This design was run with modified .lib files in place of the original ASAP7 PDK's. Gate delays, capacitances and power were changed (see the excerpt below), so these are not the results of the original ASAP7. The PDK's .lef, .gds and wire RC files are unchanged.

--- config.mk ---
export PLATFORM = asap7
export DESIGN_NAME = mem_access_unit
export DESIGN_NICKNAME = d
export VERILOG_FILES = /design/src/rtl/riscv_mem_pkg.sv /design/src/rtl/mem_lane_align.sv /design/src/rtl/mem_access_unit.sv
export SDC_FILE = /design/constraint.sdc
export NUM_CORES = 1
export LEC_CHECK = 0
export ABC_CLOCK_PERIOD_IN_PS = 610
export BUFFER_PORTS_ARGS = -buffer_cell BUFx2_ASAP7_75t_R
export CORE_UTILIZATION = 55
export CORNER = TC
export CTS_CLUSTER_SIZE = 30
export DETAILED_ROUTE_END_ITERATION = 16
export GPL_ROUTABILITY_DRIVEN = 0
export MAX_ROUTING_LAYER = M5
export PLACE_DENSITY = 0.88
export RECOVER_POWER = 50
export REMOVE_ABC_BUFFERS = 1
export SLEW_MARGIN = 20
export SYNTH_ARGS = -nofsm -noshare
export SYNTH_HDL_FRONTEND = slang
export SYNTH_HIERARCHICAL = 1
export SYNTH_MINIMUM_KEEP_SIZE = 0
export SYNTH_SLANG_ARGS = --single-unit
export TC_NLDM_LIB_FILES = /design/modified/asap7sc7p5t_AO_RVT_TT_nldm_211120.lib /design/modified/asap7sc7p5t_INVBUF_RVT_TT_nldm_220122.lib /design/modified/asap7sc7p5t_OA_RVT_TT_nldm_211120.lib /design/modified/asap7sc7p5t_SIMPLE_RVT_TT_nldm_211120.lib /design/modified/asap7sc7p5t_SEQ_RVT_TT_nldm_220123.lib
export TNS_END_PERCENT = 20
--- constraint.sdc ---
# times in ps, capacitances in fF
create_clock -name i_clk -period 610 [get_ports i_clk]
set_clock_uncertainty 10 [all_clocks]
set_input_delay 0 -clock i_clk [delete_from_list [all_inputs] [get_ports i_clk]]
set_output_delay 0 -clock i_clk [all_outputs]
set_load 1 [all_outputs]
--- src/rtl/riscv_mem_pkg.sv ---
// riscv_mem_pkg: shared funct3 encodings, FSM states and strobe width for the memory access unit
package riscv_mem_pkg;
  localparam int WSTRB_W = 4;
  localparam logic [2:0] F3_B = 3'b000, F3_H = 3'b001, F3_W = 3'b010, F3_BU = 3'b100, F3_HU = 3'b101;
  typedef enum logic [1:0] {IDLE, REQ, WAIT, DONE} mem_state_t;
  function automatic logic f3_legal(input logic [2:0] f3);
    return f3 inside {F3_B, F3_H, F3_W, F3_BU, F3_HU};
  endfunction
endpackage

--- src/rtl/mem_lane_align.sv ---
// mem_lane_align: store lane replication/strobes and load lane extraction/extension
module mem_lane_align
  import riscv_mem_pkg::*;
(
  input  logic [2:0]         st_funct3,
  input  logic [1:0]         st_off,
  input  logic [31:0]        st_data,
  output logic [31:0]        st_wdata,
  output logic [WSTRB_W-1:0] st_wstrb,
  input  logic [2:0]         ld_funct3,
  input  logic [1:0]         ld_off,
  input  logic [31:0]        ld_rdata,
  output logic [31:0]        ld_data
);
  logic [7:0]  b;
  logic [15:0] h;
  always_comb begin
    st_wdata = st_funct3[1] ? st_data : st_funct3[0] ? {2{st_data[15:0]}} : {4{st_data[7:0]}};
    st_wstrb = st_funct3[1] ? 4'b1111 : (st_funct3[0] ? 4'b0011 : 4'b0001) << st_off;
    b = ld_rdata[{ld_off, 3'b000} +: 8];
    h = ld_off[1] ? ld_rdata[31:16] : ld_rdata[15:0];
    ld_data = ld_funct3[1] ? ld_rdata
            : ld_funct3[0] ? {{16{h[15] & ~ld_funct3[2]}}, h}
            : {{24{b[7] & ~ld_funct3[2]}}, b};
  end
endmodule

--- src/rtl/mem_access_unit.sv ---
// mem_access_unit: IM-stage load/store engine driving a valid/ready memory port, stalling while busy
module mem_access_unit
  import riscv_mem_pkg::*;
#(
  parameter int DATA_WIDTH     = 32,
  parameter int ADDR_WIDTH     = 32,
  parameter int TIMEOUT_CYCLES = 255
) (
  input  logic                  i_clk,
  input  logic                  i_reset_n,
  input  logic                  i_valid,
  input  logic                  i_ctrl_mem_rd,
  input  logic                  i_ctrl_mem_wr,
  input  logic [2:0]            i_ctrl_funct3,
  input  logic [ADDR_WIDTH-1:0] i_addr,
  input  logic [DATA_WIDTH-1:0] i_wr_data,
  output logic [DATA_WIDTH-1:0] o_rd_data,
  output logic                  o_stall,
  output logic                  o_fault,
  output logic                  o_mem_req_valid,
  input  logic                  i_mem_req_ready,
  output logic                  o_mem_req_we,
  output logic [ADDR_WIDTH-1:0] o_mem_req_addr,
  output logic [DATA_WIDTH-1:0] o_mem_req_wdata,
  output logic [WSTRB_W-1:0]    o_mem_req_wstrb,
  input  logic                  i_mem_rsp_valid,
  input  logic [DATA_WIDTH-1:0] i_mem_rsp_rdata
);
  localparam int CW = $clog2(TIMEOUT_CYCLES + 1);
  mem_state_t state, state_n;
  logic [ADDR_WIDTH-1:0] addr_q;
  logic [DATA_WIDTH-1:0] wdata_q, st_wdata, ld_data;
  logic [WSTRB_W-1:0]    wstrb_q, st_wstrb;
  logic                  we_q, fault_q, access, bad, tmo;
  logic [2:0]            f3_q;
  logic [1:0]            off_q;
  logic [CW-1:0]         cnt;

  mem_lane_align u_align (
    .st_funct3(i_ctrl_funct3),
    .st_off   (i_addr[1:0]),
    .st_data  (i_wr_data),
    .st_wdata (st_wdata),
    .st_wstrb (st_wstrb),
    .ld_funct3(f3_q),
    .ld_off   (off_q),
    .ld_rdata (i_mem_rsp_rdata),
    .ld_data  (ld_data)
  );

  always_comb begin
    access = i_valid & (i_ctrl_mem_rd | i_ctrl_mem_wr);
    bad = (i_ctrl_mem_rd & i_ctrl_mem_wr) | ~f3_legal(i_ctrl_funct3)
        | (i_ctrl_funct3[0] & i_addr[0]) | (i_ctrl_funct3[1] & |i_addr[1:0]);
    tmo = cnt == CW'(TIMEOUT_CYCLES - 1);
    state_n = state == IDLE ? (access ? (bad ? DONE : REQ) : IDLE)
            : state == REQ  ? (tmo ? DONE : i_mem_req_ready ? WAIT : REQ)
            : state == WAIT ? ((tmo | i_mem_rsp_valid) ? DONE : WAIT)
            : IDLE;
    o_stall = state == REQ | state == WAIT | (state == IDLE & access);
    o_fault = state == DONE & fault_q;
    o_mem_req_valid = state == REQ;
    o_mem_req_we = we_q;
    o_mem_req_addr = addr_q;
    o_mem_req_wdata = wdata_q;
    o_mem_req_wstrb = wstrb_q;
  end

  always_ff @(posedge i_clk) begin
    if (!i_reset_n) begin
      state     <= IDLE;
      addr_q    <= '0;
      wdata_q   <= '0;
      wstrb_q   <= '0;
      we_q      <= 1'b0;
      f3_q      <= '0;
      off_q     <= '0;
      fault_q   <= 1'b0;
      cnt       <= '0;
      o_rd_data <= '0;
    end else begin
      state <= state_n;
      cnt   <= (state == REQ || state == WAIT) ? cnt + 1'b1 : '0;
      if (state == IDLE && access) begin
        fault_q <= bad;
        addr_q  <= {i_addr[ADDR_WIDTH-1:2], 2'b00};
        wdata_q <= i_ctrl_mem_wr ? st_wdata : '0;
        wstrb_q <= i_ctrl_mem_wr ? st_wstrb : '0;
        we_q    <= i_ctrl_mem_wr;
        f3_q    <= i_ctrl_funct3;
        off_q   <= i_addr[1:0];
        if (bad) o_rd_data <= '0;
      end
      // a response arriving on the final WAIT cycle still completes the access
      if ((state == REQ && tmo) || (state == WAIT && tmo && !i_mem_rsp_valid)) begin
        fault_q   <= 1'b1;
        o_rd_data <= '0;
      end else if (state == WAIT && i_mem_rsp_valid && !we_q) begin
        o_rd_data <= ld_data;
      end
    end
  end
endmodule

--- asap7_excerpts/config.mk ---
# Some lines of asap7/config.mk
# The design's config.mk overrides what is set with ?=.
export DONT_USE_CELLS          = *x1p*_ASAP7* *xp*_ASAP7*
export DONT_USE_CELLS          += SDF* ICG*
export PLACE_DENSITY ?= 0.60
export MIN_ROUTING_LAYER       ?= M2
export MIN_CLK_ROUTING_LAYER   ?= M4
export MAX_ROUTING_LAYER       ?= M7
--- asap7_excerpts/tech.lef ---
# Some lines of asap7/lef/asap7_tech_1x_201209.lef
LAYER M2
  TYPE ROUTING ;
  DIRECTION HORIZONTAL ;
  WIDTH 0.018 ;
  PITCH 0.045 0.036 ;
END M2
LAYER M3
  TYPE ROUTING ;
  DIRECTION VERTICAL ;
  PITCH 0.036 ;
  WIDTH 0.018 ;
END M3
LAYER M4
  TYPE ROUTING ;
  DIRECTION HORIZONTAL ;
  PITCH 0.048 ;
  WIDTH 0.024 ;
END M4
LAYER M5
  TYPE ROUTING ;
  DIRECTION VERTICAL ;
  PITCH 0.048 ;
  WIDTH 0.024 ;
END M5
LAYER M6
  TYPE ROUTING ;
  DIRECTION HORIZONTAL ;
  PITCH 0.064 ;
  WIDTH 0.032 ;
END M6
LAYER M7
  TYPE ROUTING ;
  DIRECTION VERTICAL ;
  PITCH 0.064 ;
  WIDTH 0.032 ;
  TYPE ROUTING ;
  DIRECTION VERTICAL ;
END M7
# Some lines of asap7/lef/asap7sc7p5t_28_R_1x_220121a.lef
SITE asap7sc7p5t
  CLASS CORE ;
  SIZE 0.054 BY 0.270 ;
END asap7sc7p5t
--- asap7_excerpts/setRC.tcl ---
# Some lines of asap7/setRC.tcl
# Resistance in kohm and capacitance in fF, per um of wire. Final timing uses extracted values instead.
set_layer_rc -layer M2 -resistance 4.62311E-02 -capacitance 1.84542E-01
set_layer_rc -layer M3 -resistance 3.63251E-02 -capacitance 1.53955E-01
set_layer_rc -layer M4 -resistance 2.03083E-02 -capacitance 1.89434E-01
set_layer_rc -layer M5 -resistance 1.93005E-02 -capacitance 1.71593E-01
set_layer_rc -layer M6 -resistance 1.18619E-02 -capacitance 1.76146E-01
set_layer_rc -layer M7 -resistance 1.25311E-02 -capacitance 1.47030E-01
set_wire_rc -signal -resistance 3.23151E-02 -capacitance 1.73323E-01
set_wire_rc -clock -resistance 5.13971E-02 -capacitance 1.44549E-01
--- asap7_excerpts/modified/cells.lib ---
/* modified .lib: these are not the original PDK's values */
/* Excerpt of the modified library that the flow read. Cells: for some kinds of gate, the type with
   the most total area after synthesis (run 1). Some cells of the worst setup path after synthesis
   (run 1) are included. Delay tables are given for some arcs of that path, cut to the rows and
   columns near its slews and loads. Where several tables fit an arc's edges, the slowest sets its
   delay; tables that set no delay on this path are left out. The other tables are samples, cut to
   their first index points. All files have the units and conditions of the first. Other cells,
   attributes and tables are omitted. */
/* /design/modified/asap7sc7p5t_AO_RVT_TT_nldm_211120.lib (modified) */
library (asap7sc7p5t_AO_RVT_TT_nldm_211120) {
  delay_model : table_lookup;
  capacitive_load_unit (1,ff);
  leakage_power_unit : "1pW";
  time_unit : "1ps";
  voltage_unit : "1V";
  input_threshold_pct_fall : 50;
  input_threshold_pct_rise : 50;
  nom_voltage : 0.7;
  output_threshold_pct_fall : 50;
  output_threshold_pct_rise : 50;
  slew_lower_threshold_pct_fall : 10;
  slew_lower_threshold_pct_rise : 10;
  slew_upper_threshold_pct_fall : 90;
  slew_upper_threshold_pct_rise : 90;
  lu_table_template (delay_template_7x7_x1) {
    variable_1 : input_net_transition;
    variable_2 : total_output_net_capacitance;
  }
  power_lut_template (power_template_7x7_x1) {
    variable_1 : input_transition_time;
    variable_2 : total_output_net_capacitance;
  }
  cell (AO21x1_ASAP7_75t_R) {
    area : 0.08748;
    leakage_power () {
      value : 88.5731;
    }
    pin (Y) {
      direction : output;
      function : "(A1 * A2) + (B)";
      internal_power () {
        related_pin : "B";
        when : "(!A1 * !A2)";
        rise_power (power_template_7x7_x1) {
          index_1 ("5, 10");
          index_2 ("0.72, 1.44, 2.88");
          values ( \
            "0.19608, 0.203944, 0.210383", \
            "0.188009, 0.19543, 0.202105" \
          );
        }
      }
    }
    pin (A1) {
      direction : input;
      capacitance : 0.544905;
      rise_capacitance : 0.544905;
      fall_capacitance : 0.536529;
    }
    pin (A2) {
      direction : input;
      capacitance : 0.55862;
      rise_capacitance : 0.55862;
      fall_capacitance : 0.558218;
    }
    pin (B) {
      direction : input;
      capacitance : 0.559322;
      rise_capacitance : 0.55322;
      fall_capacitance : 0.559322;
    }
  }
  cell (AO32x1_ASAP7_75t_R) {
    area : 0.11664;
    pin (Y) {
      direction : output;
      function : "(A1 * A2 * A3) + (B1 * B2)";
      timing () {
        related_pin : "A3";
        timing_sense : positive_unate;
        timing_type : combinational;
        when : "(A1 * A2 * B1 * !B2)";
        cell_fall (delay_template_7x7_x1) {
          index_1 ("5, 10, 20");
          index_2 ("0.72, 1.44");
          values ( \
            "19.9979, 22.3099", \
            "20.9403, 23.244", \
            "22.7265, 25.036" \
          );
        }
      }
    }
    pin (A1) {
      direction : input;
      capacitance : 0.492351;
      rise_capacitance : 0.488541;
      fall_capacitance : 0.492351;
    }
    pin (A2) {
      direction : input;
      capacitance : 0.408535;
      rise_capacitance : 0.408535;
      fall_capacitance : 0.404918;
    }
    pin (A3) {
      direction : input;
      capacitance : 0.45602;
      rise_capacitance : 0.45602;
      fall_capacitance : 0.45183;
    }
    pin (B1) {
      direction : input;
      capacitance : 0.43419;
      rise_capacitance : 0.43419;
      fall_capacitance : 0.434176;
    }
    pin (B2) {
      direction : input;
      capacitance : 0.39311;
      rise_capacitance : 0.39311;
      fall_capacitance : 0.387565;
    }
  }
}
/* /design/modified/asap7sc7p5t_INVBUF_RVT_TT_nldm_220122.lib (modified) */
library (asap7sc7p5t_INVBUF_RVT_TT_nldm_211120) {
  lu_table_template (delay_template_7x7_x1) {
    variable_1 : input_net_transition;
    variable_2 : total_output_net_capacitance;
  }
  cell (BUFx2_ASAP7_75t_R) {
    area : 0.0729;
    leakage_power () {
      value : 100.955;
    }
    pin (Y) {
      direction : output;
      function : "A";
    }
    pin (A) {
      direction : input;
      capacitance : 0.507565;
      rise_capacitance : 0.507565;
      fall_capacitance : 0.507518;
    }
  }
  cell (BUFx6f_ASAP7_75t_R) {
    area : 0.1458;
    pin (Y) {
      direction : output;
      function : "A";
      timing () {
        related_pin : "A";
        timing_sense : positive_unate;
        timing_type : combinational;
        cell_fall (delay_template_7x7_x1) {
          index_1 ("5, 10");
          index_2 ("2.88, 5.76, 11.52, 23.04");
          values ( \
            "19.027, 21.7252, 26.2369, 34.2904", \
            "21.223, 23.9234, 28.4443, 36.5101" \
          );
        }
      }
    }
    pin (A) {
      direction : input;
      capacitance : 1.14273;
      rise_capacitance : 1.14161;
      fall_capacitance : 1.14273;
    }
  }
  cell (INVx1_ASAP7_75t_R) {
    area : 0.04374;
    leakage_power () {
      value : 54.2283;
    }
    pin (Y) {
      direction : output;
      function : "!A";
      timing () {
        related_pin : "A";
        timing_sense : negative_unate;
        timing_type : combinational;
        cell_fall (delay_template_7x7_x1) {
          index_1 ("10, 20, 40");
          index_2 ("2.88, 5.76");
          values ( \
            "15.4303, 25.1152", \
            "19.1378, 28.8049", \
            "25.5665, 36.451" \
          );
        }
      }
    }
    pin (A) {
      direction : input;
      capacitance : 0.638526;
      rise_capacitance : 0.638526;
      fall_capacitance : 0.638236;
    }
  }
}
/* /design/modified/asap7sc7p5t_OA_RVT_TT_nldm_211120.lib (modified) */
library (asap7sc7p5t_OA_RVT_TT_nldm_211120) {
  lu_table_template (delay_template_7x7_x1) {
    variable_1 : input_net_transition;
    variable_2 : total_output_net_capacitance;
  }
  cell (OA21x2_ASAP7_75t_R) {
    area : 0.10206;
    leakage_power () {
      value : 168.931;
    }
    pin (Y) {
      direction : output;
      function : "(A1 * B) + (A2 * B)";
      timing () {
        related_pin : "A1";
        timing_sense : positive_unate;
        timing_type : combinational;
        cell_rise (delay_template_7x7_x1) {
          index_1 ("5, 10, 20");
          index_2 ("1.44, 2.88, 5.76");
          values ( \
            "15.1451, 17.7931, 22.3892", \
            "16.2372, 18.8834, 23.4737", \
            "18.614, 21.2201, 25.8185" \
          );
        }
      }
    }
    pin (A1) {
      direction : input;
      capacitance : 0.654527;
      rise_capacitance : 0.645631;
      fall_capacitance : 0.654527;
    }
    pin (A2) {
      direction : input;
      capacitance : 0.690171;
      rise_capacitance : 0.68903;
      fall_capacitance : 0.690171;
    }
    pin (B) {
      direction : input;
      capacitance : 0.675732;
      rise_capacitance : 0.675732;
      fall_capacitance : 0.666831;
    }
  }
}
/* /design/modified/asap7sc7p5t_SIMPLE_RVT_TT_nldm_211120.lib (modified) */
library (asap7sc7p5t_SIMPLE_RVT_TT_nldm_211120) {
  lu_table_template (delay_template_7x7_x1) {
    variable_1 : input_net_transition;
    variable_2 : total_output_net_capacitance;
  }
  power_lut_template (power_template_7x7_x1) {
    variable_1 : input_transition_time;
    variable_2 : total_output_net_capacitance;
  }
  cell (AND5x2_ASAP7_75t_R) {
    area : 0.2916;
    leakage_power () {
      value : 126.158;
    }
    pin (Y) {
      direction : output;
      function : "(A * B * C * D * E)";
      timing () {
        related_pin : "E";
        timing_sense : positive_unate;
        timing_type : combinational;
        cell_fall (delay_template_7x7_x1) {
          index_1 ("10, 20, 40");
          index_2 ("5.76, 11.52");
          values ( \
            "32.1848, 40.8352", \
            "35.1801, 43.8314", \
            "41.6994, 50.417" \
          );
        }
      }
      internal_power () {
        related_pin : "E";
        rise_power (power_template_7x7_x1) {
          index_1 ("5, 10");
          index_2 ("5.76, 11.52");
          values ( \
            "0.296177, 0.308743", \
            "0.293181, 0.305596" \
          );
        }
      }
    }
    pin (A) {
      direction : input;
      capacitance : 0.867751;
      rise_capacitance : 0.862657;
      fall_capacitance : 0.867751;
    }
    pin (B) {
      direction : input;
      capacitance : 0.825605;
      rise_capacitance : 0.825605;
      fall_capacitance : 0.795903;
    }
    pin (C) {
      direction : input;
      capacitance : 0.850702;
      rise_capacitance : 0.850702;
      fall_capacitance : 0.820427;
    }
    pin (D) {
      direction : input;
      capacitance : 0.824428;
      rise_capacitance : 0.824428;
      fall_capacitance : 0.788812;
    }
    pin (E) {
      direction : input;
      capacitance : 0.813393;
      rise_capacitance : 0.813393;
      fall_capacitance : 0.77917;
    }
  }
  cell (NAND2x1_ASAP7_75t_R) {
    area : 0.08748;
    leakage_power () {
      value : 81.1996;
    }
    pin (Y) {
      direction : output;
      function : "(!A) + (!B)";
      timing () {
        related_pin : "A";
        timing_sense : negative_unate;
        timing_type : combinational;
        cell_rise (delay_template_7x7_x1) {
          index_1 ("5, 10");
          index_2 ("0.72, 1.44, 2.88");
          values ( \
            "8.50922, 10.9399, 15.6807", \
            "9.91585, 12.4263, 17.1513" \
          );
        }
      }
    }
    pin (A) {
      direction : input;
      capacitance : 1.28724;
      rise_capacitance : 1.28724;
      fall_capacitance : 1.24016;
    }
    pin (B) {
      direction : input;
      capacitance : 1.28743;
      rise_capacitance : 1.2855;
      fall_capacitance : 1.28743;
    }
  }
  cell (NOR2x1_ASAP7_75t_R) {
    area : 0.08748;
    leakage_power () {
      value : 77.9597;
    }
    pin (Y) {
      direction : output;
      function : "(!A * !B)";
      timing () {
        related_pin : "A";
        timing_sense : negative_unate;
        timing_type : combinational;
        cell_rise (delay_template_7x7_x1) {
          index_1 ("5, 10");
          index_2 ("0.72, 1.44");
          values ( \
            "6.64724, 8.65669", \
            "7.72415, 9.74946" \
          );
        }
      }
    }
    pin (A) {
      direction : input;
      capacitance : 0.911238;
      rise_capacitance : 0.877006;
      fall_capacitance : 0.911238;
    }
    pin (B) {
      direction : input;
      capacitance : 0.925634;
      rise_capacitance : 0.925634;
      fall_capacitance : 0.923386;
    }
  }
  cell (OR3x2_ASAP7_75t_R) {
    area : 0.10206;
    pin (Y) {
      direction : output;
      function : "(A) + (B) + (C)";
      timing () {
        related_pin : "A";
        timing_sense : positive_unate;
        timing_type : combinational;
        cell_fall (delay_template_7x7_x1) {
          index_1 ("10, 20");
          index_2 ("1.44, 2.88");
          values ( \
            "25.9976, 29.1909", \
            "27.9962, 31.1863" \
          );
        }
      }
    }
    pin (A) {
      direction : input;
      capacitance : 0.662435;
      rise_capacitance : 0.662435;
      fall_capacitance : 0.661603;
    }
    pin (B) {
      direction : input;
      capacitance : 0.617245;
      rise_capacitance : 0.60451;
      fall_capacitance : 0.617245;
    }
    pin (C) {
      direction : input;
      capacitance : 0.650126;
      rise_capacitance : 0.637162;
      fall_capacitance : 0.650126;
    }
  }
  cell (OR5x1_ASAP7_75t_R) {
    area : 0.11664;
    leakage_power () {
      value : 58.3848;
    }
    pin (Y) {
      direction : output;
      function : "(A) + (B) + (C) + (D) + (E)";
    }
    pin (A) {
      direction : input;
      capacitance : 0.57866;
      rise_capacitance : 0.57866;
      fall_capacitance : 0.577133;
    }
    pin (B) {
      direction : input;
      capacitance : 0.526027;
      rise_capacitance : 0.513135;
      fall_capacitance : 0.526027;
    }
    pin (C) {
      direction : input;
      capacitance : 0.524167;
      rise_capacitance : 0.510905;
      fall_capacitance : 0.524167;
    }
    pin (D) {
      direction : input;
      capacitance : 0.524872;
      rise_capacitance : 0.511886;
      fall_capacitance : 0.524872;
    }
    pin (E) {
      direction : input;
      capacitance : 0.566657;
      rise_capacitance : 0.55273;
      fall_capacitance : 0.566657;
    }
  }
  cell (TIELOx1_ASAP7_75t_R) {
    area : 0.04374;
    leakage_power () {
      value : 1.57281;
    }
    pin (L) {
      direction : output;
      function : "0";
    }
  }
  cell (XNOR2x2_ASAP7_75t_R) {
    area : 0.16038;
    leakage_power () {
      value : 361.902;
    }
    pin (Y) {
      direction : output;
      function : "(A * B) + (!A * !B)";
      timing () {
        related_pin : "A";
        timing_sense : positive_unate;
        timing_type : combinational;
        when : "B";
        cell_rise (delay_template_7x7_x1) {
          index_1 ("5, 10, 20");
          index_2 ("1.44, 2.88, 5.76");
          values ( \
            "15.8643, 18.5416, 23.1395", \
            "16.7008, 19.3777, 23.9765", \
            "18.3294, 20.9975, 25.5792" \
          );
        }
      }
    }
    pin (A) {
      direction : input;
      capacitance : 1.23527;
      rise_capacitance : 1.22986;
      fall_capacitance : 1.23527;
    }
    pin (B) {
      direction : input;
      capacitance : 1.19424;
      rise_capacitance : 1.19424;
      fall_capacitance : 1.06143;
    }
  }
}
/* /design/modified/asap7sc7p5t_SEQ_RVT_TT_nldm_220123.lib (modified) */
library (asap7sc7p5t_SEQ_RVT_TT_nldm_220123) {
  lu_table_template (delay_template_7x7) {
    variable_1 : input_net_transition;
    variable_2 : total_output_net_capacitance;
  }
  power_lut_template (passive_power_template_7x1) {
    variable_1 : input_transition_time;
  }
  cell (DFFHQNx1_ASAP7_75t_R) {
    area : 0.2916;
    leakage_power () {
      value : 349.2;
    }
    pin (QN) {
      direction : output;
      function : "IQN";
      timing () {
        related_pin : "CLK";
        timing_sense : non_unate;
        timing_type : rising_edge;
        cell_fall (delay_template_7x7) {
          index_1 ("5, 10");
          index_2 ("0.72, 1.44");
          values ( \
            "49.9362, 55.692", \
            "51.8488, 57.6032" \
          );
        }
      }
    }
    pin (CLK) {
      direction : input;
      capacitance : 0.43201;
      rise_capacitance : 0.431765;
      fall_capacitance : 0.43201;
      internal_power () {
        when : "(!D * !QN)";
        fall_power (passive_power_template_7x1) {
          index_1 ("5, 10, 20");
          values ( \
            "0.866494, 0.861312, 0.852404" \
          );
        }
      }
    }
    pin (D) {
      direction : input;
      capacitance : 0.508528;
      rise_capacitance : 0.508528;
      fall_capacitance : 0.505692;
    }
    ff (IQN,IQNN) {
      clocked_on : "CLK";
      next_state : "!D";
    }
  }
}
Results with the modified .lib:
---- The excerpt's cells in the synthesized netlist (run 1) ----
cells by type
  cell type                      number  area (um^2)
  DFFHQNx1                       115     33.534
  AND5x2                         30      8.748
  AO21x1                         93      8.136
  INVx1                          119     5.205
  OA21x2                         50      5.103
  BUFx2                          64      4.666
  OR5x1                          33      3.849
  AO32x1                         9       1.050
  OR3x2                          9       0.919
  BUFx6f                         6       0.875
  NAND2x1                        6       0.525
  NOR2x1                         3       0.262
  XNOR2x2                        1       0.160
  TIELOx1                        1       0.044
  types not in the excerpt (23)  275     27.060
  total                          814     100.135

---- Worst setup path after synthesis (run 1), arc by arc ----
OpenSTA, ideal clock, no wires.
launch
  path type ............................... reg2reg
  launch clock arrival .................... 0.0 ps
arc by arc
  cell type  pins       edges         slew at the input (ps)  fanout  load (fF)  cell delay (ps)  arrival at the output (ps)
  DFFHQNx1   CLK to QN  rise to fall  0.0                     1       0.64       47.4             47.4
  INVx1      A to Y     fall to rise  19.8                    4       2.30       19.5             66.9
  INVx1      A to Y     rise to fall  25.5                    10      5.68       30.6             97.5
  AND2x2     B to Y     fall to fall  43.1                    3       1.59       27.1             124.6
  AO32x1     A3 to Y    fall to fall  9.7                     1       1.14       22.2             146.8
  BUFx6f     A to Y     fall to fall  9.9                     7       6.19       24.2             171.0
  BUFx12f    A to Y     fall to fall  14.1                    10      6.61       23.9             194.9
  OR3x2      A to Y     fall to fall  11.0                    1       0.57       24.3             219.1
  OR5x1      E to Y     fall to fall  8.7                     1       0.78       35.9             255.0
  AND5x2     E to Y     fall to fall  12.8                    1       0.51       25.1             280.2
end of the path
  data arrival time ....................... 280.2 ps
  data required time ...................... 594.2 ps
  setup slack ............................. 314.0 ps

Results with the modified .lib:
==> summary.md, run 1 <==
| Metric | Value |
|---|---|
| Synthesized cell area | roughly 100 sq um |
| DRC viols | 0 |
| Register area share after synthesis | roughly a third |
| Vias per cell | ~7.3 |
| # diodes | 0 |
| Min-Delay Path Class | primary input to flip-flop |
| Drt total wl | between 3000 and 4000 um |
| Die area | 240 sq um |
| FMAX | 2.24 GHz |
| WP data required | between 600 and 700 ps |
| Power per Cell Area | around 6700 nW/um^2 |
| CTS Buffer Depth | 2 |
| Reg clk slew, reported paths | about 18 ps |
| Global-route wire length before repair | between 4000 and 5000 um |
| DR iter-0 viols | ~250 |
| Most common cell after layout, fill and taps aside | BUFx2 |
| Worst-case vdd ir drop | roughly 2.6 mV |
| WL M2 | 1030 um |
| Endpoints failing hold | 0 |
| R2r worst-path depth | 6 |
| Worst R2R Start | state[0]$_SDFF_PN0_ |
| Fin. max-slew vios | 0 |
| Top Ports | 210 |
| Slew @ Worst Pin | 259 ps |
| Critical Path AT | ~520 ps |
| Non-filler instance count after layout | approximately 1500 |
| Root buffer cell | BUFx4 |
| Final hold slack | ~5 ps |
| CP endpoint | o_mem_req_wdata[0]$_SDFFE_PN0P_ |
| Synth unique cells | 37 |
| Cell total after placement | just over 1000 |
| Synth top area cells | DFFHQNx1 33%, AND5x2 8.7%, AO21x1 8.1% |
| Fin crit period | ~450 ps |
| Ratio of cells with drive above 1 in the final layout | 67.6% |
| Setup WS pre-CTS | ~200 ps |
| Lkg Pwr | roughly 130 nW |
| R2R Setup Slk | ~160 ps |
| Global Route Usage Sum | roughly 18% |
| DR pass1 iterations | 6 |
| Fin worst setup slack | 164 ps |
| Max cap viols | 0 |
| Width of the die | around 15 um |
| CP Launch Type | flip-flop |
| Wire length per cell | roughly 2.4 um |
| Final setup fails | 0 |
| Core region area | roughly 180 sq um |
| Critical path type | flip-flop to flip-flop |
| Final ANT Viol Nets | 0 |
| M4 WL | 443 um |
| Worst-Skew Late Latency | 100 ps |
| Initial core utilization | between 50 and 60% |
| Reg2reg end | o_mem_req_wdata[0]$_SDFFE_PN0P_ |
| Setup TNS | 0 ps |
| Final nets | around 1500 |
| Hpwl dp | 1590 um |
| Setup Fix Bufs, Post-CTS | 0 |
| Synth Flop Type | DFFHQNx1 |
| Port Buf Inserts | around 210 |
| Worst Path Max Fanout | 50 |
| Area Overhead vs Synth | 48.6% |
| Die Y | approximately 15 um |
| Outcome | finished clean |
| CTS buffer count | 17 |
| TritonCTS clock tree | built |
| Resized cells post-CTS | 0 |
| Post-CTS Hold Fix Bufs | 220 |
| Via Count | ~11000 |
| Row count | 49 |
| Synth top area share | between 30% and 40% |
| Cell count after synthesis | a little over 800 |
| Number of global-route vias before repair | 8654 |
| Async S/R FF share, synth | 0% |
| Ys Warns | 33 |
| Number of synthesized register bits | approximately 120 |
| Most frequent cells in the layout | 633 x BUFx2, 120 x INVx1, 115 x DFFHQNx1 |
| Congestion Overflow GR | 0 |
| Mean post-synth cell area | 0.123 sq um |
| Largest net degree at the start of global routing | between 70 and 80 |
| DR WL M3 | between 1500 and 2000 um |
| Rel. slew slack | between 10% and 20% |
| H-tree depth | 4 |
| CP startpoint | state[0]$_SDFF_PN0_ |
| Period utilization | 73.1% |
| Critical path capture point type | flip-flop |
| Clock Sinks | 115 |
| Largest area contributor in the netlist | DFFHQNx1 |
| RSZ-0062 raised after global routing | false |
==> synth_stat cells (11+ instances only) <==
| cell | n |
|---|---|
| INVx1 | 119 |
| OR5x1 | 33 |
| BUFx3 | 11 |
| AND3x1 | 44 |
| OA211x2 | 37 |
| BUFx2 | 64 |
| AND2x2 | 90 |
| OR3x1 | 12 |
| AND5x2 | 30 |
| AO21x1 | 93 |
| OA21x2 | 50 |
| DFFHQNx1 | 115 |
| OR2x2 | 38 |
| OA22x2 | 12 |
==> how the worst min path moves through the flow <==
stage,depth (start not counted),endpoint,slack [ps],start
after global placement,2,o_mem_req_addr[12]$_SDFFE_PN0P_,19,i_addr[12]
after detailed placement,2,o_mem_req_addr[15]$_SDFFE_PN0P_,19,i_addr[15]
after CTS,5,o_mem_req_wdata[14]$_SDFFE_PN0P_,-60,i_wr_data[14]
after floorplan,1,o_mem_req_wdata[0]$_SDFFE_PN0P_,-12,i_reset_n
after global routing,6,o_rd_data[29]$_SDFFE_PP0P_,1,i_mem_rsp_rdata[29]
final,6,o_rd_data[20]$_SDFFE_PP0P_,5,i_mem_rsp_rdata[20]
==> registers in the layout (all words and copies together) (netlist names) <==
name	count
o_mem_req_wdata	32
o_rd_data	32
o_mem_req_addr	30
cnt	8
o_mem_req_wstrb	4
f3_q	3
off_q	2
state	2
fault_q	1
o_mem_req_we	1
==> through the flow <==
stage / utilization [%] / power (W) / instance area, sq um
2_1_floorplan: - / 0.000555 / 92.9
3_3_place_gp: 62.7 / 0.000610 / 111
3_5_place_dp: 62.7 / 0.000613 / 111
4_1_cts: 74.7 / 0.000943 / 133
5_1_grt: 83.7 / 0.00101 / 149
6_report: 83.7 / 0.000993 / 149
==> per-layer routing <==
layer	part of all wire, %	track usage (%)
M2	29	28.7
M7	0	-
M4	12	4.68
M5	6.4	4.45
M3	53	28.0
M6	0	-
==> power breakdown <==
part	switching [W]	leakage [nW]	total (W)	internal (W)
logic	0.000110	88.2	0.000302	0.000191
clock network	0.0000996	6.00	0.000312	0.000212
registers	0.00000613	38.8	0.000379	0.000373
total	0.000216	133	0.000993	0.000776
==> kinds of logic (layout without fill, tap and decap cells) <==
family          Yosys count  in the layout  synth area share, %
other cells               1              2               0.0437
flops                   115            115                 33.5
simple gates            274            274                 31.5
compound gates          214            214                 22.0
xor+xnor                  2              2                0.320
buf+inv                 208            797                 12.6
==> final cells by class <==
| type | count | area, sq um |
|---|---|---|
| Inverter | 122 | 5.39 |
| Clock inverter | 10 | 0.714 |
| Multi-Input combinational cell | 490 | 53.9 |
| Timing Repair Buffer | 643 | 47.7 |
| Fill cell | 606 | 29.0 |
| Tap cell | 98 | 2.86 |
| Tie cell | 2 | 0.0875 |
| Sequential cell | 115 | 33.5 |
| Clock buffer | 22 | 4.68 |
==> worst max-delay path, cell delays in order, from the launching register on <==
cell,delay [ps]
DFFHQNx1,77
OA211x2,66
NAND2x1,98
BUFx6f,75
AND2x2,29
OA21x2,15
BUFx2,21
No activity file was read; power rests on OpenSTA's default activity.
==> run 2, diff against run 1 <==
Settings changed: ABC_CLOCK_PERIOD_IN_PS 610 to 390, CORE_UTILIZATION 55 to 49, PLACE_DENSITY 0.88 to 0.84.
Clock period 610 ps to 390 ps, I/O delays scaled along.
Results with the modified .lib:
==> summary.md, run 2 (synthesis results as in run 1) <==
| Metric | Value |
|---|---|
| Number of global-route vias before repair | between 8000 and 9000 |
| Initial core utilization | between 50% and 60% |
| # fillers | about 780 |
| # diodes | 0 |
| Lkg Pwr | 135 nW |
| Setup WS pre-CTS | 65.7 ps |
| DR iter-0 viols | 269 |
| H-tree depth | 4 |
| M4 WL | 383 um |
| Hpwl dp | ~1600 um |
| Die area | about 270 sq um |
| Setup Fix Bufs, Post-CTS | 0 |
| Min-Delay Path Class | primary input to flip-flop |
| Most common cell after layout, fill and taps aside | BUFx2 |
| Critical Path AT | 353 ps |
| Most frequent cells in the layout | 646 x BUFx2, 119 x INVx1, 115 x DFFHQNx1 |
| Period utilization | between 90% and 100% |
| CP peak stage delay | ~90 ps |
| Endpoints failing hold | 0 |
| Area Overhead vs Synth | 50.0% |
| Area of the multi-input gates | 53.9 sq um |
| Port Buf Inserts | 207 |
| Global-route wire length before repair | between 4000 and 5000 um |
| Outcome | finished clean |
| Crit path cell chain | OA211x2 > AND2x2 > OR3x1 > BUFx2 |
| Root buffer cell | BUFx4 |
| Max cap viols | 0 |
| Critical-path top delay cell | DFFHQNx1 |
| CTS Buffer Depth | 2 |
| Row count | 52 |
| DR WL M3 | approximately 1800 um |
| Final ANT Viol Nets | 0 |
| Slew @ Worst Pin | around 180 ps |
| TritonCTS clock tree | built |
| R2R Setup Slk | around 35 ps |
| Crit path max-delay family | flip-flops |
| Buf/Inv on CP | 1 |
| Ratio of cells with drive above 1 in the final layout | roughly two thirds |
| Fin crit period | roughly 360 ps |
| Largest net degree at the start of global routing | 57 |
| Final hold slack | around 4.5 ps |
| CTS buffer count | 17 |
| Final nets | between 1500 and 2000 |
| Clock Sinks | ~120 |
| Drt total wl | about 3400 um |
| Power per Cell Area | 10400 nW/um^2 |
| Util after Layout | between 70 and 80% |
| RSZ-0062 raised after global routing | false |
| WL M2 | 1020 um |
| Core region area | roughly 200 sq um |
| Congestion Overflow GR | 0 |
| FMAX | between 2 and 3 GHz |
| Fin. max-slew vios | 0 |
| Critical path type | flip-flop to output pin |
| Fin worst setup slack | ~27 ps |
| Reg clk slew, reported paths | 18 ps |
| Wire length per cell | about 2.2 um |
| DRC viols | 0 |
| Worst Path Max Fanout | 37 |
| Rel. slew slack | around 45% |
| Worst-case vdd ir drop | ~4.1 mV |
| Final setup fails | 0 |
| Top Ports | 210 |
| Die Y | between 15 and 20 um |
| Critical path capture point type | output pin |
| Width of the die | around 16 um |
| Reg area | about 34 sq um |
| Global Route Usage Sum | approximately 16% |
| WP data required | 380 ps |
| DR pass1 iterations | 4 |
| CP Launch Type | flip-flop |
| Via Count | roughly 11000 |
| Worst-Skew Late Latency | roughly 100 ps |
| Vias per cell | approximately 7 |
-- run 2: area by class of cell --
cell class | instances | share of cell area [%]
tie cells | 2 | 0.0583
clock inverters | 7 | 0.272
multi-input cells | 490 | 35.9
well taps | 104 | 2.02
clock buffers | 23 | 3.33
inverters | 122 | 3.60
repair buffers | 662 | 32.5
flip-flops and latches | 115 | 22.3
-- run 2: metal layers --
layer | vias up | part of all wire (%) | GRT usage, %
M7 | - | 0 | -
M6 | 0 | 0 | -
M5 | 0 | 5.7 | 4.57
M4 | 193 | 11 | 4.30
M3 | 948 | 53 | 26.4
M2 | 5512 | 30 | 25.1
M1 | 3994 | - | -
-- run 2: final timing paths --
| path | from | cells after the start | end |
|---|---|---|---|
| setup / recovery | state[1]$_SDFF_PN0_ | 4 | o_stall |
| hold / removal | i_mem_rsp_valid | 5 | o_rd_data[17]$_SDFFE_PP0P_ |
| setup reg to reg | off_q[1]$_SDFFE_PN0P_ | 8 | o_rd_data[30]$_SDFFE_PP0P_ |
| hold reg to reg | cnt[6]$_SDFF_PN0_ | 2 | cnt[6]$_SDFF_PN0_ |
-- run 2: repair_timing --
action | in CTS | in global routing
gates resized for setup | 0 | 0
endpoints found under the hold margin | 115 | 103
hold buffers | 222 | 216
-- run 2: power breakdown --
group	switching, W	leakage (nW)	internal, W	total, W
clock	0.000146	5.97	0.000350	0.000496
combinational	0.000170	89.8	0.000300	0.000470
sequential	0.0000101	38.8	0.000584	0.000594
-- run 2: per-stage QoR --
step	area (sq um)	instances	power, W	TNS, ps
4_1_cts	134	1309	0.00149	0
6_report	150	1525	0.00156	0
2_1_floorplan	92.9	729	0.000868	-11280
5_1_grt	150	1525	0.00158	0
3_5_place_dp	113	1057	0.000964	0
3_3_place_gp	113	1057	0.000961	0
-- run 2: worst min-delay path, stage by stage --
cell    delay, ps
BUFx2          19
BUFx2          23
AND4x2         35
OR2x2          28
AND5x2         23
==> run 3, diff against run 2 <==
--- a/config.mk
+++ b/config.mk
@@ -9,3 +9,3 @@
 export BUFFER_PORTS_ARGS = -buffer_cell BUFx2_ASAP7_75t_R
-export CORE_UTILIZATION = 49
+export CORE_UTILIZATION = 48
 export CORNER = TC
@@ -21,4 +21,2 @@
 export SYNTH_HDL_FRONTEND = slang
-export SYNTH_HIERARCHICAL = 1
-export SYNTH_MINIMUM_KEEP_SIZE = 0
 export SYNTH_SLANG_ARGS = --single-unit
==> constraint.sdc (replaced) <==
# times in ps, capacitances in fF
create_clock -name i_clk -period 390 [get_ports i_clk]
set_clock_uncertainty 10 [all_clocks]
set_input_delay 19.5 -clock i_clk [delete_from_list [all_inputs] [get_ports i_clk]]
set_output_delay 19.5 -clock i_clk [all_outputs]
set_load 1 [all_outputs]
Results with the modified .lib:
==> summary.md, run 3 <==
| Metric | Value |
|---|---|
| Area Overhead vs Synth | 53.3% |
| Lkg Pwr | about 130 nW |
| Fin crit period | approximately 350 ps |
| Synth top area share | around two fifths |
| Ys Warns | 1 |
| Setup TNS | 0 ps |
| Synth unique cells | 26 |
| Slew @ Worst Pin | 155 ps |
| Global-route wire length before repair | a little under 4000 um |
| Critical path type | flip-flop to flip-flop |
| Hold Crit Start | i_mem_rsp_rdata[29] |
| Endpoints failing hold | 0 |
| Outcome | finished clean |
| M4 WL | roughly 450 um |
| Worst Path Max Fanout | 26 |
| Fin. max-slew vios | 0 |
| Number of synthesized register bits | approximately 120 |
| DR pass1 iterations | 4 |
| Final nets | 1373 |
| Async S/R FF share, synth | 0% |
| Critical path capture point type | flip-flop |
| DR iter-0 viols | about 280 |
| Fin worst setup slack | 42.0 ps |
| Largest area contributor in the netlist | DFFHQNx1 |
| Synth Flop Type | DFFHQNx1 |
| Wire length per cell | between 2 and 2.5 um |
| FMAX | roughly 2.9 GHz |
| Most common library cells after synthesis | 115 x AND2x2, 115 x DFFHQNx1, 110 x INVx1 |
| Final ANT Viol Nets | 0 |
| Critical Path AT | around 420 ps |
| H-tree depth | 4 |
| Synth top area cells | DFFHQNx1 39%, AND2x2 12%, OA21x2 9.4% |
| Synthesized cell area | ~86 sq um |
| Number of global-route vias before repair | slightly below 8000 |
| Reg clk slew, reported paths | roughly 19 ps |
| Root buffer cell | BUFx4 |
| Row count | roughly 50 |
| Final hold slack | approximately 3.6 ps |
| Setup WS pre-CTS | roughly 110 ps |
| Top Ports | 210 |
| Drt total wl | 3090 um |
| CP startpoint | state[1]$_SDFF_PN0_ |
| # fillers | 626 |
| Register area share after synthesis | roughly two fifths |
| Vias per cell | 6.81 |
| CTS buffer count | 17 |
| CTS Buffer Depth | 2 |
| WL M2 | 892 um |
| Worst-Skew Late Latency | roughly 100 ps |
| RSZ-0062 raised after global routing | false |
| Power per Cell Area | ~11000 nW/um^2 |
| TritonCTS clock tree | built |
| Congestion Overflow GR | 0 |
| Max cap viols | 0 |
| CP Launch Type | flip-flop |
| Most frequent cells in the layout | 562 x BUFx2, 116 x AND2x2, 115 x DFFHQNx1 |
| # diodes | 0 |
| Width of the die | 15.4 um |
| Most common cell after layout, fill and taps aside | BUFx2 |
| Cell count after synthesis | 726 |
| Worst-case vdd ir drop | 3.65 mV |
| Die area | ~240 sq um |
| Largest net degree at the start of global routing | 58 |
| Min-Delay Path Class | primary input to flip-flop |
| Final setup fails | 0 |
| Hpwl dp | roughly 1400 um |
| Die Y | approximately 15 um |
| Rel. slew slack | around 52% |
| DRC viols | 0 |
| DR WL M3 | about 1600 um |
| Clock Sinks | 115 |
| Core region area | about 180 sq um |
| Period utilization | 89.2% |
| Initial core utilization | 48.8% |
| Mean post-synth cell area | around 0.12 sq um |
| Ratio of cells with drive above 1 in the final layout | between 70% and 80% |
| Port Buf Inserts | between 200 and 250 |
| Global Route Usage Sum | 16.8% |
| WP data required | approximately 470 ps |
| Via Count | between 9000 and 10000 |
| Worst R2R Start | state[1]$_SDFF_PN0_ |
| Setup Fix Bufs, Post-CTS | 0 |
==> run 3: cell types whose count changed after synthesis, moves of 12 or more <==
| cell | delta |
|---|---|
| OR3x1 | +17 |
| AND2x2 | +25 |
| AO21x1 | -46 |
| OR5x1 | -33 |
| AO32x1 | +25 |
| OA21x2 | +29 |
| BUFx2 | -23 |
| OA22x2 | -12 |
| AND3x1 | -27 |
| AND5x2 | -30 |
| OR2x2 | +12 |
==> run 3: critical path, stage by stage, from the launching register on <==
cell,delay (ps)
DFFHQNx1,64
INVx1,23
AND2x2,25
AND3x1,29
BUFx3,55
OA21x2,25
BUFx2,20
OA21x2,16
BUFx2,22
OA21x2,15
BUFx2,20
==> run 3: routing by layer <==
layer	vias to the layer above	GRT usage, %	share of wire (%)
M3	981	25.7	51
M6	0	-	0
M5	0	4.96	6.1
M2	4712	26.5	29
M7	-	-	0
M1	3493	-	-
M4	193	6.08	14
==> run 3: cell type report <==
cell class / count / area (sq um) / share of cell area (%)
inverters: 111 / 4.87 / 3.69
repair buffers: 573 / 42.0 / 31.8
multi-input cells: 447 / 43.4 / 32.9
well taps: 98 / 2.86 / 2.16
clock buffers: 20 / 4.33 / 3.28
flip-flops and latches: 115 / 33.5 / 25.4
tie cells: 2 / 0.0875 / 0.0662
clock inverters: 12 / 0.977 / 0.739
==> run 3: timing repair <==
| action | in CTS | in global routing |
|---|---|---|
| hold buffers | 209 | 146 |
| hold endpoints to repair | 115 | 81 |
| resized for setup | 0 | 0 |
==> run 3: power by group <==
| part | switching, W | internal [W] |
|---|---|---|
| Sequential | 0.0000114 | 0.000585 |
| Clock | 0.000165 | 0.000315 |
| Combinational | 0.000143 | 0.000244 |
==> run 3: path summary, 6_finish.rpt <==
kind                                endpoint  slack (ps)  depth (start not counted)
setup / recovery   o_rd_data[4]$_SDFFE_PP0P_          42                         10
hold reg to reg            cnt[5]$_SDFF_PN0_          61                          2
hold / removal    o_rd_data[29]$_SDFFE_PP0P_           4                          6
setup reg to reg   o_rd_data[4]$_SDFFE_PP0P_          42                         10
==> run 3: cells by family (layout without fill, tap and decap cells) <==
| group | count (synthesis) | count (layout) | share of synthesized area, % |
|---|---|---|---|
| simple gates | 230 | 230 | 23.7 |
| compound gates | 215 | 215 | 26.3 |
| buf+inv | 163 | 716 | 10.6 |
| flops | 115 | 115 | 38.9 |
| xor+xnor | 2 | 2 | 0.372 |
| other cells | 1 | 2 | 0.0508 |
==> run 3: through the flow <==
stage          utilization [%]  power [W]  instances  instance area [sq um]
3_3_place_gp              57.2   0.000896        991                    101
6_report                  74.9    0.00146       1378                    132
2_1_floorplan                -   0.000812        675                   82.0
4_1_cts                   68.9    0.00140       1232                    122
5_1_grt                   74.9    0.00148       1378                    132
3_5_place_dp              57.2   0.000898        991                    101
